### config.mk
export PLATFORM = asap7
export DESIGN_NAME = pipe_stage_elastic
export DESIGN_NICKNAME = d
export VERILOG_FILES = /design/src/rtl/pipe_pkg.sv /design/src/rtl/pipe_data_reg.sv /design/src/rtl/pipe_stage_elastic.sv
export SDC_FILE = /design/constraint.sdc
export NUM_CORES = 1
export LEC_CHECK = 0
export BUFFER_PORTS_ARGS = -buffer_cell BUFx2_ASAP7_75t_R
export CELL_PAD_IN_SITES_DETAIL_PLACEMENT = 1
export CELL_PAD_IN_SITES_GLOBAL_PLACEMENT = 2
export CORE_ASPECT_RATIO = 1.5
export CORE_UTILIZATION = 34
export CORNER = WC
export DETAILED_ROUTE_END_ITERATION = 12
export GPL_ROUTABILITY_DRIVEN = 0
export PLACE_DENSITY_LB_ADDON = 0.1
export SYNTH_ARGS = -nofsm -noshare
export SYNTH_HDL_FRONTEND = slang
export SYNTH_HIERARCHICAL = 1
export SYNTH_MINIMUM_KEEP_SIZE = 0
export SYNTH_SLANG_ARGS = --single-unit
### constraint.sdc
# times in ps, capacitances in fF
create_clock -name clk -period 990 [get_ports clk]
set_clock_uncertainty 15 [all_clocks]
set_input_delay 99 -clock clk [delete_from_list [all_inputs] [get_ports clk]]
set_output_delay 99 -clock clk [all_outputs]
set_load 0.5 [all_outputs]
### src/rtl/pipe_pkg.sv
// Shared types for the elastic pipeline stage: occupancy states and the
// flush/stall priority encoding used by every stage instance.
package pipe_pkg;

    localparam int OCC_W = 2;

    typedef enum logic [OCC_W-1:0] {
        EMPTY = 2'd0,
        ONE   = 2'd1,
        TWO   = 2'd2
    } pipe_state_e;

    typedef enum logic [1:0] {
        CTRL_NORMAL = 2'd0,
        CTRL_STALL  = 2'd1,
        CTRL_FLUSH  = 2'd2
    } pipe_ctrl_e;

    // Flush dominates stall, stall dominates normal operation.
    function automatic pipe_ctrl_e pipe_ctrl_decode(input logic flush, input logic stall);
        pipe_ctrl_e ctrl;
        ctrl = CTRL_NORMAL;
        if (flush) begin
            ctrl = CTRL_FLUSH;
        end else if (stall) begin
            ctrl = CTRL_STALL;
        end
        return ctrl;
    endfunction

endpackage

### src/rtl/pipe_data_reg.sv
// WIDTH-bit payload flop bank: async reset to 0, synchronous clear beats load enable.
module pipe_data_reg #(
    parameter int WIDTH = 32
) (
    input  logic             clk,
    input  logic             rst,
    input  logic             en,
    input  logic             clr,
    input  logic [WIDTH-1:0] d,
    output logic [WIDTH-1:0] q
);

    always_ff @(posedge clk or posedge rst) begin
        if (rst) begin
            q <= '0;
        end else if (clr) begin
            q <= '0;
        end else if (en) begin
            q <= d;
        end
    end

endmodule

### src/rtl/pipe_stage_elastic.sv
// Elastic valid/ready pipeline stage with flush and stall. Defining
// PIPE_STAGE_SKID_EN selects the two-entry skid build with a registered in_ready.
module pipe_stage_elastic
    import pipe_pkg::*;
#(
    parameter int WIDTH          = 32,
    parameter int CLEAR_ON_FLUSH = 1
) (
    input  logic             clk,
    input  logic             rst,
    input  logic             flush,
    input  logic             stall,
    input  logic             in_valid,
    output logic             in_ready,
    input  logic [WIDTH-1:0] in_data,
    output logic             out_valid,
    input  logic             out_ready,
    output logic [WIDTH-1:0] out_data,
    output logic [OCC_W-1:0] occupancy
);

    pipe_ctrl_e       ctrl;
    logic             in_fire;
    logic             out_fire;
    logic             main_valid;
    logic             main_load;
    logic             data_clr;
    logic [WIDTH-1:0] main_d;

    assign ctrl      = pipe_ctrl_decode(flush, stall);
    assign out_valid = main_valid & ~stall;
    assign in_fire   = in_valid & in_ready;
    assign out_fire  = out_valid & out_ready;
    assign data_clr  = (ctrl == CTRL_FLUSH) && (CLEAR_ON_FLUSH != 0);

`ifdef PIPE_STAGE_SKID_EN

    pipe_state_e      state;
    pipe_state_e      next_state;
    logic             ready_q;
    logic             skid_load;
    logic             main_from_skid;
    logic [WIDTH-1:0] skid_q;

    // ready_q mirrors "not TWO" one cycle ahead so in_ready never sees out_ready.
    always_ff @(posedge clk or posedge rst) begin
        if (rst) begin
            state   <= EMPTY;
            ready_q <= 1'b1;
        end else begin
            state   <= next_state;
            ready_q <= (next_state != TWO);
        end
    end

    always_comb begin
        next_state     = state;
        main_load      = 1'b0;
        main_from_skid = 1'b0;
        skid_load      = 1'b0;
        case (ctrl)
            CTRL_FLUSH: begin
                next_state = EMPTY;
            end
            CTRL_NORMAL: begin
                case (state)
                    EMPTY: begin
                        if (in_fire) begin
                            main_load  = 1'b1;
                            next_state = ONE;
                        end
                    end
                    ONE: begin
                        if (in_fire && out_fire) begin
                            main_load = 1'b1;
                        end else if (in_fire) begin
                            skid_load  = 1'b1;
                            next_state = TWO;
                        end else if (out_fire) begin
                            next_state = EMPTY;
                        end
                    end
                    TWO: begin
                        if (out_fire) begin
                            main_load      = 1'b1;
                            main_from_skid = 1'b1;
                            next_state     = ONE;
                        end
                    end
                    default: begin
                        next_state = EMPTY;
                    end
                endcase
            end
            default: begin
                next_state = state;
            end
        endcase
    end

    assign in_ready   = ready_q & (ctrl == CTRL_NORMAL);
    assign main_valid = (state != EMPTY);
    assign occupancy  = state;
    assign main_d     = main_from_skid ? skid_q : in_data;

    pipe_data_reg #(
        .WIDTH(WIDTH)
    ) u_skid_reg (
        .clk(clk),
        .rst(rst),
        .en (skid_load),
        .clr(data_clr),
        .d  (in_data),
        .q  (skid_q)
    );

`else

    always_ff @(posedge clk or posedge rst) begin
        if (rst) begin
            main_valid <= 1'b0;
        end else begin
            case (ctrl)
                CTRL_FLUSH: begin
                    main_valid <= 1'b0;
                end
                CTRL_NORMAL: begin
                    if (in_fire) begin
                        main_valid <= 1'b1;
                    end else if (out_fire) begin
                        main_valid <= 1'b0;
                    end
                end
                default: begin
                    main_valid <= main_valid;
                end
            endcase
        end
    end

    // Combinational ready: a full stage accepts in the same cycle it drains.
    assign in_ready  = (ctrl == CTRL_NORMAL) & (~main_valid | out_ready);
    assign main_load = in_fire;
    assign main_d    = in_data;
    assign occupancy = main_valid ? ONE : EMPTY;

`endif

    pipe_data_reg #(
        .WIDTH(WIDTH)
    ) u_main_reg (
        .clk(clk),
        .rst(rst),
        .en (main_load),
        .clr(data_clr),
        .d  (main_d),
        .q  (out_data)
    );

endmodule

Yosys cells after proc, flatten, opt, wreduce, memory -nomap -nowiden --
Index checks and enable logic that the tools add are counted.
Operators by class: mux-type cells 8, reduce and logical (&&, ||, !) cells 4, equal/unequal tests 2, bitwise gates (word level) 7
Operator list (count):
- 32-bit 2-to-1 mux | 2
- 1-bit AND | 4
- 1-bit 2-to-1 mux | 4
- 2-bit nonzero test | 2
- 3-bit inequality test (second input constant) | 1
- 2-bit == test (second input constant) | 1
- 2-bit logical NOT | 1
- 2-bit 2-to-1 mux | 1
- 1-bit NOT | 2
- 1-bit case mux with 2 select lines | 1
- 2-bit AND reduction | 1
- 1-bit OR | 1
Word-level totals: flip-flop bits (word level) 33, input port bits 38

Logic depth before layout (Yosys ltp) --
Gate-level depths: netlist (run 1).
word-level depth 7, depth in mapped cells 8, gate-level depth less buffers 5

By module --
Netlist (run 1), hierarchy kept.
By module, submodules not included:
- pipe_data_reg | area an instance 24.903 um^2, cells each 173, times used 1
- pipe_stage_elastic | area an instance 1.589 um^2, cells each 16, times used 1

Worst setup path after synthesis (run 1) --
No wires, ideal clock.
kind input to register, start input stall, end register u_main_reg.q[0], buffers on the path 3, library setup time 38.1 ps, setup slack 610.2 ps, stages 8, arrival 326.7 ps, data required time 936.9 ps, cell sequence INVx2 > OA211x2 > BUFx6f > AND2x4 > BUFx12f > BUFx12f > OR2x2 > AOI21x1
Between the ends: cells in the longest elaborated chain, start to end 6, elaborated cells between the ends (all ways) 8, classes of those cells eq/ne: 1; mux: 3; bitwise: 2; reduce/logical: 2
Ends and longest elaborated chain:
- from (decl) | RTL line pipe_stage_elastic.sv:12 | input logic stall,
- 1-bit 2-to-1 mux | RTL line pipe_pkg.sv:25 | end else if (stall) begin
- 2-bit 2-to-1 mux | RTL line pipe_pkg.sv:23 | if (flush) begin
- 2-bit logical NOT | RTL line pipe_stage_elastic.sv:142 | assign in_ready = (ctrl == CTRL_NORMAL) & (~main_valid | out_ready);
- 1-bit AND | RTL line pipe_stage_elastic.sv:142
- via in_ready | RTL line pipe_stage_elastic.sv:14 | output logic in_ready,
- 1-bit AND | RTL line pipe_stage_elastic.sv:32 | assign in_fire = in_valid & in_ready;
- via in_fire | RTL line pipe_stage_elastic.sv:23 | logic in_fire;
- 2-bit nonzero test (no line)
- to (signal assigned) | RTL line pipe_data_reg.sv:15 | q <= '0;
- to (signal assigned) | RTL line pipe_data_reg.sv:17 | q <= '0;
- to (signal assigned) | RTL line pipe_data_reg.sv:19 | q <= d;
- to (decl) | RTL line pipe_data_reg.sv:10 | output logic [WIDTH-1:0] q
The timed path passes the listed nets, and every way through them passes these cells. A chain may end at the register's enable or synchronous reset.

Final worst setup path (run 1) --
start input flush, end register u_main_reg.q[26]
Between the ends: cells in the longest elaborated chain, start to end 5, elaborated cells between the ends (all ways) 7, classes of those cells eq/ne: 1; mux: 2; bitwise: 2; reduce/logical: 2
Ends and longest elaborated chain:
- from (decl) | RTL line pipe_stage_elastic.sv:11 | input logic flush,
- 2-bit 2-to-1 mux | RTL line pipe_pkg.sv:23
- 2-bit logical NOT | RTL line pipe_stage_elastic.sv:142
- 1-bit AND | RTL line pipe_stage_elastic.sv:142
- 1-bit AND | RTL line pipe_stage_elastic.sv:32
- via in_fire | RTL line pipe_stage_elastic.sv:23
- 2-bit nonzero test (no line)
The timed path passes the listed nets, and every way through them passes these cells.

==> impl_metrics.py, run 1 <==
metrics = {
    "outcome": {
        "run_status": "completed",
    },
    "synth": {
        "synth_comb_area_leader": "simple AND/OR/NAND/NOR gates",
        "yosysWarnings": 33,
        "count_of_unique_library_cells_instantiated_by_yosys": 17,
        "synthAdderAreaFrac": 0,
        "synth.yosys.seq_area_share": 0.472,
        "synth_simple_gate_area_share": 0.228,
        "count_of_mapped_cells_out_of_synthesis": 189,
        "yosys.area_share.xor_xnor": 0,
        "syn_area_per_cell_sq_um": 0.140,
        "synth-seq-cells": 33,
        "synthesis.area_sq_um": 26.5,
        "synth-compound-area-share": 0.153,
    },
    "route": {
        "via_count": 1758,
        "ant_nets": 0,
        "drt_wl_cell_um": 1.36,
        "dr.pass1.iters": 2,
        "routedLengthm2_um": 196,
        "wl_m3_um": 223,
        "finalWirelength_um": 494,
        "vias_per_cell": 4.84,
        "sum_of_m4_wire_segment_lengths_after_detailed_routing_um": 42,
        "drcViolationCount": 0,
        "drt_iter0_markers": 8,
    },
    "floorplanning": {
        "start_util": 0.353,
        "die_height_um": 12.8,
        "core_sq_um": 75.1,
        "i_o_pins": 74,
        "placementRows": 39,
        "die-width_um": 9.21,
        "floorplan.die_area_sq_um": 118,
    },
    "global_routing": {
        "track_usage": 0.0539,
        "pin_count_of_the_biggest_net_entering_global_routing": 65,
        "first_global_vias": 1874,
        "overflow": 0,
        "grt_pass1_wl_um": 819,
    },
    "placed_design": {
        "port-buffer-count": 72,
        "pre_cts_slack_ps": 449,
        "dp_cells": 357,
        "post-dp-hpwl_um": 370,
        "placed_cell_area_sq_um": 33.3,
    },
    "worst_hold_path": {
        "worstHoldPathType": "in -> async",
    },
    "cts": {
        "cts_resized": 0,
        "cts-hold-fix-buffers": 0,
        "cts_made_buffers": 5,
        "cts_setup_buffers": 0,
        "cts_sinks": 33,
        "clk_slew_on_worst_s_h_paths_ps": 41,
        "cts_tree": "done",
        "clkLatencyLatePin_ps": 72,
        "ctsRootBufferMaster": "BUFx2",
        "cts-htree-levels": 2,
        "cts_max_path_buffers": 2,
    },
    "pwr": {
        "powerDensity_nw_per_um2": 1380,
        "ir_drop_uv": 432,
        "power_leakage_uw": 0.358,
    },
    "critical_path": {
        "timing.critical_path.cells": "BUFx2 -> INVx1 -> OA211x2 -> AND2x4 -> OR2x4 -> AOI21x1",
        "worst_setup_path_end_kind": "flip-flop",
        "start_kind": "input pin",
        "critPathKind": "in -> reg",
        "critical_path_required_ps": 1013,
        "slowest_stage": "AND2x4",
        "cp_max_fo": 64,
        "arrival_time_reported_for_the_critical_path_endpoint_ps": 479,
        "critical_path.max_stage_delay_ps": 89,
    },
    "sta": {
        "hold-worst-slack_ps": 7.88,
        "hold_violations": 0,
        "drv_slew": 0,
        "worst_slack_ps": 534,
        "max-slew-margin-rel": 0.317,
        "tightestPinTransition_ps": 219,
        "period_needed_ps": 456,
        "final-setup-viol-count": 0,
        "setup_tns_ps": 0,
        "grt_setup_unrepaired": "no",
        "period_share": 0.460,
        "clock.fmax_mhz": 2190,
    },
    "layout": {
        "final-instance-count-excl-fill": 363,
        "flow.area_growth_from_synthesis_pct": 28.0,
        "antenna_cells": 0,
        "post_route_cells_drive_above_1_share": 0.404,
        "total_non_filler_cell_area_in_the_finished_layout_sq_um": 33.9,
        "layout.nets": 324,
    },
    "run": {
        "cap_violations": 0,
    },
}
state kept, by name, summed over array words and instances (netlist names):
register	count
u_main_reg/q	32
main_valid	1
cells in the mapped netlist, drive strengths merged:
cell,n,share of area
NAND2,33,0.11
OA211,1,0.0044
BUF,14,0.080
TIEHI,2,0.0033
AND2,1,0.0055
AOI21,33,0.15
DFFASRHQN,33,0.47
OR2,32,0.11
AO21,1,0.0033
INV,37,0.062
TIELO,1,0.0017
NOR2,1,0.0033
cells in the final DEF, fill, tap and decap left out, drive strengths merged:
master     synthesis  layout
TIEHI              2      33
AO21               1       1
AND2               1       1
AOI21             33      33
BUF               14      79
INV               37      37
OR2               32      32
DFFASRHQN         33      33
NOR2               1       1
OA211              1       1
TIELO              1       1
NAND2             33      33
stage by stage:
step / power, uW / util
after global placement: 30.9 / 0.444
after global routing: 49.2 / 0.452
final: 46.9 / 0.452
after floorplan: 28.0 / -
after CTS: 47.6 / 0.452
after detailed placement: 31.0 / 0.444
final timing paths:
| check | start | to | slack, ps | cells after the start |
|---|---|---|---|---|
| worst max register to register | main_valid$_DFFE_PP0P_ | u_main_reg/q[26]$_DFFE_PP0P_ | 560 | 4 |
| worst max-delay path | flush | u_main_reg/q[26]$_DFFE_PP0P_ | 534 | 6 |
| max in group asynchronous | rst | u_main_reg/q[15]$_DFFE_PP0P_ | 846 | 2 |
| worst min register to register | u_main_reg/q[2]$_DFFE_PP0P_ | u_main_reg/q[2]$_DFFE_PP0P_ | 90 | 2 |
| worst min-delay path | rst | main_valid$_DFFE_PP0P_ | 8 | 2 |
| min in group clk | in_data[31] | u_main_reg/q[31]$_DFFE_PP0P_ | 34 | 3 |
layer usage:
metal  vias to the layer above  GRT usage  share of wire
M1                         706          -              -
M2                         928      0.107           0.40
M3                          85      0.105           0.45
M4                          39     0.0277          0.085
M5                           0     0.0263          0.065
M6                           0          0              0
M7                           -          0              0
critical path, delay by kind of cell:
kind | cells | cell delay (ps)
AND/OR/NAND/NOR | 2 | 174
buffers and inverters | 2 | 114
AO/OA/AOI/OAI | 2 | 82
power breakdown:
part           internal (uW)  leakage, uW  switching (uW)
Clock                   7.35      0.00896            9.32
Combinational           4.48        0.287            5.50
Sequential              19.3       0.0617           0.593
cell families (layout without fill, tap and decap cells):
logic type      count (synthesis)  count (layout)
flops                          33              33
buf+inv                        51             116
simple gates                   67              67
other cells                     3              34
compound gates                 35              35
layout make-up:
class / count / area, sq um
fillers: 535 / 41.2
flip-flops and latches: 33 / 12.5
multi-input cells: 102 / 10.1
repair buffers: 73 / 5.32
well taps: 78 / 2.27
inverters: 37 / 1.65
tie cells: 34 / 1.49
clock buffers: 6 / 0.569
No activity file was read; power rests on OpenSTA's default activity.
==> inputs of run 2 (changes only) <==
--- a/config.mk
+++ b/config.mk
@@ -5,11 +5,12 @@
 export SDC_FILE = /design/constraint.sdc
 export NUM_CORES = 1
 export LEC_CHECK = 0
+export ABC_AREA = 1
 export BUFFER_PORTS_ARGS = -buffer_cell BUFx2_ASAP7_75t_R
 export CELL_PAD_IN_SITES_DETAIL_PLACEMENT = 1
 export CELL_PAD_IN_SITES_GLOBAL_PLACEMENT = 2
 export CORE_ASPECT_RATIO = 1.5
-export CORE_UTILIZATION = 34
+export CORE_UTILIZATION = 29
 export CORNER = WC
 export DETAILED_ROUTE_END_ITERATION = 12
 export GPL_ROUTABILITY_DRIVEN = 0
==> constraint.sdc (replaced) <==
# times in ps, capacitances in fF
create_clock -name clk -period 390 [get_ports clk]
set_clock_uncertainty 15 [all_clocks]
set_input_delay 39 -clock clk [delete_from_list [all_inputs] [get_ports clk]]
set_output_delay 39 -clock clk [all_outputs]
set_load 0.5 [all_outputs]
==> run 2 against run 1 <==
  * Total power rose to 2.8 times the previous value
  * Die area rose by 17%
  * First-iteration DRC count rose to 5.0 times the previous value
  * Utilization fell by 2.2 points
  * Synthesized cell count rose by 1.1%
  * Cell count rose by 17%
  * Via count rose by 14%
  * Critical path type is now reg -> reg
  * Critical endpoint is now u_main_reg/q[19]$_DFFE_PP0P_
==> impl_metrics.py, run 2 <==
metrics = {
    "global_routing": {
        "overflow": 0,
        "first_global_vias": 2137,
        "pin_count_of_the_biggest_net_entering_global_routing": 33,
        "grt_pass1_wl_um": 952,
        "track_usage": 0.0549,
    },
    "synth": {
        "leading_register_cell_type_out_of_synthesis": "DFFASRHQNx1",
        "async_flop_share": 1.00,
        "post-synth-top-count-cell": "NAND2x1",
        "syn_area_per_cell_sq_um": 0.144,
        "count_of_mapped_cells_out_of_synthesis": 191,
        "synth.top_cells.by_area": "DFFASRHQNx1 46%, NAND2x1 17%, NAND3x1 9.9%",
        "synth-seq-cells": 33,
        "synthesis.area_sq_um": 27.4,
        "netlist.area_leader.share": 0.456,
        "synthTopCellsByCount": "54 x NAND2x1, 38 x INVx1, 33 x DFFASRHQNx1",
        "most_area_hungry_cell_type_in_the_yosys_netlist": "DFFASRHQNx1",
        "synth.yosys.seq_area_share": 0.456,
        "count_of_unique_library_cells_instantiated_by_yosys": 17,
        "yosysWarnings": 33,
    },
    "cts": {
        "cts_made_buffers": 5,
        "cts_max_path_buffers": 2,
        "ctsRootBufferMaster": "BUFx4",
        "cts-htree-levels": 2,
        "clkLatencyLatePin_ps": 78,
        "cts_tree": "done",
        "clk_slew_on_worst_s_h_paths_ps": 30,
        "cts_sinks": 33,
        "cts_setup_buffers": 0,
    },
    "critical_path": {
        "critPathKind": "reg -> reg",
        "critical_path_required_ps": 446,
        "worst_setup_path_end_kind": "flip-flop",
        "arrival_time_reported_for_the_critical_path_endpoint_ps": 425,
        "start_kind": "flip-flop",
        "cp_max_fo": 10,
    },
    "sta": {
        "drv_slew": 0,
        "hold_violations": 0,
        "worst_slack_ps": 21.2,
        "tightestPinTransition_ps": 219,
        "final-setup-viol-count": 0,
        "clock.fmax_mhz": 2710,
        "max-slew-margin-rel": 0.316,
        "period_needed_ps": 369,
        "setup_tns_ps": 0,
        "grt_setup_unrepaired": "no",
        "period_share": 0.946,
    },
    "layout": {
        "final_core_util": 0.429,
        "flow.area_growth_from_synthesis_pct": 43.3,
        "layout.nets": 374,
        "mostFrequentLayoutCell": "BUFx2",
        "final-instance-count-excl-fill": 423,
        "layout_common_cells": "119 x BUFx2, 54 x NAND2x1, 37 x INVx1",
        "max_flop_register": "u_main_reg/q",
        "largest_register_ffs": 32,
        "antenna_cells": 0,
        "reg.largest.list": "u_main_reg/q x32, main_valid x1",
        "post_route_cells_drive_above_1_share": 0.418,
    },
    "route": {
        "drcViolationCount": 0,
        "drt_iter0_markers": 40,
        "dr.pass1.iters": 2,
        "vias_per_cell": 4.74,
        "finalWirelength_um": 579,
        "via_count": 2004,
        "ant_nets": 0,
        "drt_wl_cell_um": 1.37,
    },
    "pwr": {
        "clock_power_share": 0.366,
        "p_total_uw": 133,
        "cell_internal_pwr_uw": 87.9,
        "sequentialPowerShare": 0.377,
        "netSwitchingPower_uw": 44.7,
        "comb_power_share": 0.257,
        "power_leakage_uw": 0.391,
        "powerDensity_nw_per_um2": 3380,
        "sw_frac_of_total": 0.336,
        "ir_drop_uv": 1290,
    },
    "placed_design": {
        "post-dp-hpwl_um": 416,
        "pre_cts_slack_ps": 10.4,
        "dp_cells": 375,
        "port-buffer-count": 72,
    },
    "floorplanning": {
        "floorplan.die_area_sq_um": 138,
        "die-width_um": 9.94,
        "core_sq_um": 91.5,
        "die_height_um": 13.9,
        "placementRows": 43,
        "i_o_pins": 74,
        "start_util": 0.300,
    },
    "outcome": {
        "run_status": "completed",
    },
    "run": {
        "cap_violations": 0,
    },
    "worst_hold_path": {
        "worstHoldPathType": "in -> reg",
    },
}
-- run 2: timing repair --
item	in CTS	in global routing
setup endpoints to repair	0	15
resized for setup	0	1
hold buffers	38	2
endpoints found under the hold margin	34	2
-- run 2: cell families after synthesis --
kind of cell | count (synthesis) | share of synthesized area
buffers and inverters | 51 | 0.117
other | 3 | 0.00478
DFF | 33 | 0.456
AOI/OAI and AO/OA | 18 | 0.0766
and+or+nand+nor | 86 | 0.345
-- run 2: path summary, 6_finish.rpt --
kind | start | end | slack, ps | depth (start not counted)
max in group asynchronous | rst | u_main_reg/q[30]$_DFFE_PP0P_ | 284 | 3
worst min register to register | u_main_reg/q[23]$_DFFE_PP0P_ | u_main_reg/q[23]$_DFFE_PP0P_ | 91 | 3
min in group asynchronous | rst | main_valid$_DFFE_PP0P_ | 21 | 5
worst max register to register | main_valid$_DFFE_PP0P_ | u_main_reg/q[19]$_DFFE_PP0P_ | 21 | 5
worst max-delay path | main_valid$_DFFE_PP0P_ | u_main_reg/q[19]$_DFFE_PP0P_ | 21 | 5
worst min-delay path | in_data[27] | u_main_reg/q[27]$_DFFE_PP0P_ | 3 | 4
-- run 2: per-stage QoR --
step                area [sq um]  hold slack (ps)
floorplan                   28.8             1.91
global placement            35.6             33.0
detailed placement          35.6             33.3
CTS                         39.1            0.821
global route                39.3            0.241
finish                      39.3             3.25
-- run 2: critical path, stage by stage, from the launching register on --
cell and delay [ps]:
DFFASRHQNx1 103, OAI21x1 41, NOR2x1 53, BUFx2 76
NAND3x1 53, NAND2x2 17
-- run 2: final cells by class --
type	instances	area [sq um]
sequential	33	12.5
tap	86	2.51
multi-input combinational	104	11.6
inverter	40	1.82
fill	635	52.2
timing repair buffer	118	8.69
tie	34	1.49
clock buffer	8	0.729
-- run 2: per-layer routing --
layer  track usage  up-vias  wire (um)
M7               0        -          0
M6               0        0          0
M5          0.0333        0         44
M4          0.0224       44         45
M3           0.106       95        271
M2           0.108     1056        218
M1               -      809          -
-- run 2: power by group through the flow --
stage               sequential, uW  clock (uW)  combinational [uW]
finish                        50.1        48.7                34.2
global route                  50.2        53.2                36.5
CTS                           50.1        50.7                34.4
detailed placement            51.4           0                29.3
global placement              51.4           0                29.3
floorplan                     51.4           0                19.2
==> inputs of run 3 (changes only) <==
--- a/config.mk
+++ b/config.mk
@@ -5,9 +5,8 @@
 export SDC_FILE = /design/constraint.sdc
 export NUM_CORES = 1
 export LEC_CHECK = 0
-export ABC_AREA = 1
 export BUFFER_PORTS_ARGS = -buffer_cell BUFx2_ASAP7_75t_R
-export CELL_PAD_IN_SITES_DETAIL_PLACEMENT = 1
+export CELL_PAD_IN_SITES_DETAIL_PLACEMENT = 0
 export CELL_PAD_IN_SITES_GLOBAL_PLACEMENT = 2
 export CORE_ASPECT_RATIO = 1.5
 export CORE_UTILIZATION = 29
==> run 3 against run 2 <==
  * Clock power hardly changed
  * Routed wire length is 8.6% lower
  * Utilization is 0.63 points lower
  * Register-to-register slack better by 7 ps
  * Total power is 0.68% lower
  * Sequential share of layout area is 0.92 points higher
  * Critical path depth stayed put
  * Setup slack better by 7.4 ps
  * Flip-flop and latch count stayed put
  * Cell count is 0.24% higher
  * Sequential power is 1% higher
==> impl_metrics.py, run 3 (synthesized netlist as in run 1, its figures left out) <==
metrics = {
    "outcome": {
        "run_status": "completed",
    },
    "sta": {
        "setup_tns_ps": 0,
        "max-slew-margin-rel": 0.307,
        "clock.fmax_mhz": 2770,
        "drv_slew": 0,
        "tightestPinTransition_ps": 222,
        "period_share": 0.927,
        "grt_setup_unrepaired": "no",
        "worst_slack_ps": 28.6,
        "final-setup-viol-count": 0,
        "period_needed_ps": 361,
        "hold_violations": 0,
    },
    "route": {
        "drcViolationCount": 0,
        "wl_m3_um": 250,
        "ant_nets": 0,
        "sum_of_m4_wire_segment_lengths_after_detailed_routing_um": 47,
        "dr.pass1.iters": 2,
        "drt_iter0_markers": 27,
        "drt_wl_cell_um": 1.25,
        "finalWirelength_um": 529,
        "vias_per_cell": 4.64,
        "routedLengthm2_um": 193,
        "via_count": 1967,
        "routed.top_layer": "M5",
    },
    "worst_hold_path": {
        "worstHoldPathType": "in -> reg",
    },
    "layout": {
        "layout.nets": 375,
        "post_route_cells_drive_above_1_share": 0.497,
        "reg.largest.list": "u_main_reg/q x32, main_valid x1",
        "layout_common_cells": "122 x BUFx2, 35 x INVx1",
        "flow.area_growth_from_synthesis_pct": 44.2,
        "max_flop_register": "u_main_reg/q",
        "mostFrequentLayoutCell": "BUFx2",
        "largest_register_ffs": 32,
        "antenna_cells": 0,
    },
    "pwr": {
        "powerDensity_nw_per_um2": 3460,
        "p_total_uw": 132,
        "power_leakage_uw": 0.425,
        "ir_drop_uv": 1310,
    },
    "critical_path": {
        "worst_setup_path_end_kind": "flip-flop",
        "critPathBufInv": 1,
        "cp_max_fo": 18,
        "slowest_stage": "DFFASRHQNx1",
        "critical_path.max_stage_delay_ps": 97,
        "critical_path_required_ps": 417,
        "start_kind": "flip-flop",
        "critPathKind": "reg -> reg",
        "critical_path.top_delay_family": "flip-flops",
        "arrival_time_reported_for_the_critical_path_endpoint_ps": 388,
        "timing.critical_path.cells": "OA211x2 -> AND2x4 -> BUFx6f -> OR2x2 -> AOI21x1",
    },
    "cts": {
        "cts_made_buffers": 5,
        "cts_max_path_buffers": 2,
        "cts_sinks": 33,
        "cts_tree": "done",
        "clkLatencyLatePin_ps": 78,
        "clk_slew_on_worst_s_h_paths_ps": 30,
        "ctsRootBufferMaster": "BUFx4",
        "cts_setup_buffers": 0,
        "cts-htree-levels": 2,
    },
    "floorplanning": {
        "i_o_pins": 74,
        "start_util": 0.293,
        "die-width_um": 9.80,
        "placementRows": 43,
        "die_height_um": 13.7,
        "floorplan.die_area_sq_um": 134,
        "core_sq_um": 90.3,
    },
    "placed_design": {
        "port-buffer-count": 72,
        "post-dp-hpwl_um": 390,
        "pre_cts_slack_ps": 31.4,
    },
    "global_routing": {
        "track_usage": 0.0518,
        "grt_pass1_wl_um": 897,
        "pin_count_of_the_biggest_net_entering_global_routing": 34,
        "first_global_vias": 2022,
        "overflow": 0,
    },
    "run": {
        "cap_violations": 0,
    },
}
[run 3: path summary, 6_finish.rpt]
check	start	to	slack, ps	cells after the start
max	main_valid$_DFFE_PP0P_	u_main_reg/q[13]$_DFFE_PP0P_	29	5
min	in_data[24]	u_main_reg/q[24]$_DFFE_PP0P_	4	4
max reg2reg	main_valid$_DFFE_PP0P_	u_main_reg/q[13]$_DFFE_PP0P_	29	5
min reg2reg	u_main_reg/q[4]$_DFFE_PP0P_	u_main_reg/q[4]$_DFFE_PP0P_	91	2
max in group asynchronous	rst	u_main_reg/q[14]$_DFFE_PP0P_	281	3
min in group asynchronous	rst	main_valid$_DFFE_PP0P_	22	5
[run 3: cell type report]
cell class,count,area [sq um]
fillers,522,52.1
flip-flops and latches,33,12.5
multi-input cells,102,10.1
repair buffers,124,9.23
well taps,86,2.51
inverters,37,1.65
tie cells,34,1.49
clock buffers,8,0.729
[run 3: stage by stage]
step                hold WS [ps]   util  std cells  cell area [sq um]
global placement            33.0  0.381        374               34.4
finish                      4.06  0.423        424               38.2
CTS                       0.0867  0.421        421               38.0
floorplan                   1.91      -        220               27.8
detailed placement          32.7  0.381        374               34.4
global route              0.0716  0.423        424               38.2
[run 3: tightest hold or removal path, delay by kind of cell]
family / cells / cell delay, ps
buf+inv: 2 / 50
simple gates: 1 / 18
compound gates: 1 / 14
[run 3: what timing repair did]
item / 4_1_cts / 5_1_grt
resized for setup: 0 / 0
setup endpoints to repair: 0 / 0
hold buffers: 39 / 3
hold endpoints to repair: 34 / 3
[run 3: per-layer routing]
layer / global-route usage / vias up
M1: - / 810
M2: 0.0970 / 1018
M3: 0.101 / 99
M4: 0.0275 / 40
M5: 0.0298 / 0
M6: 0 / 0
M7: 0 / -
[run 3: power by group]
group / internal [uW] / total (uW) / switching [uW]
Clock: 23.9 / 48.9 / 25.0
Combinational: 16.5 / 32.6 / 15.7
Sequential: 49.2 / 50.7 / 1.37
Total: 89.7 / 132 / 42.0
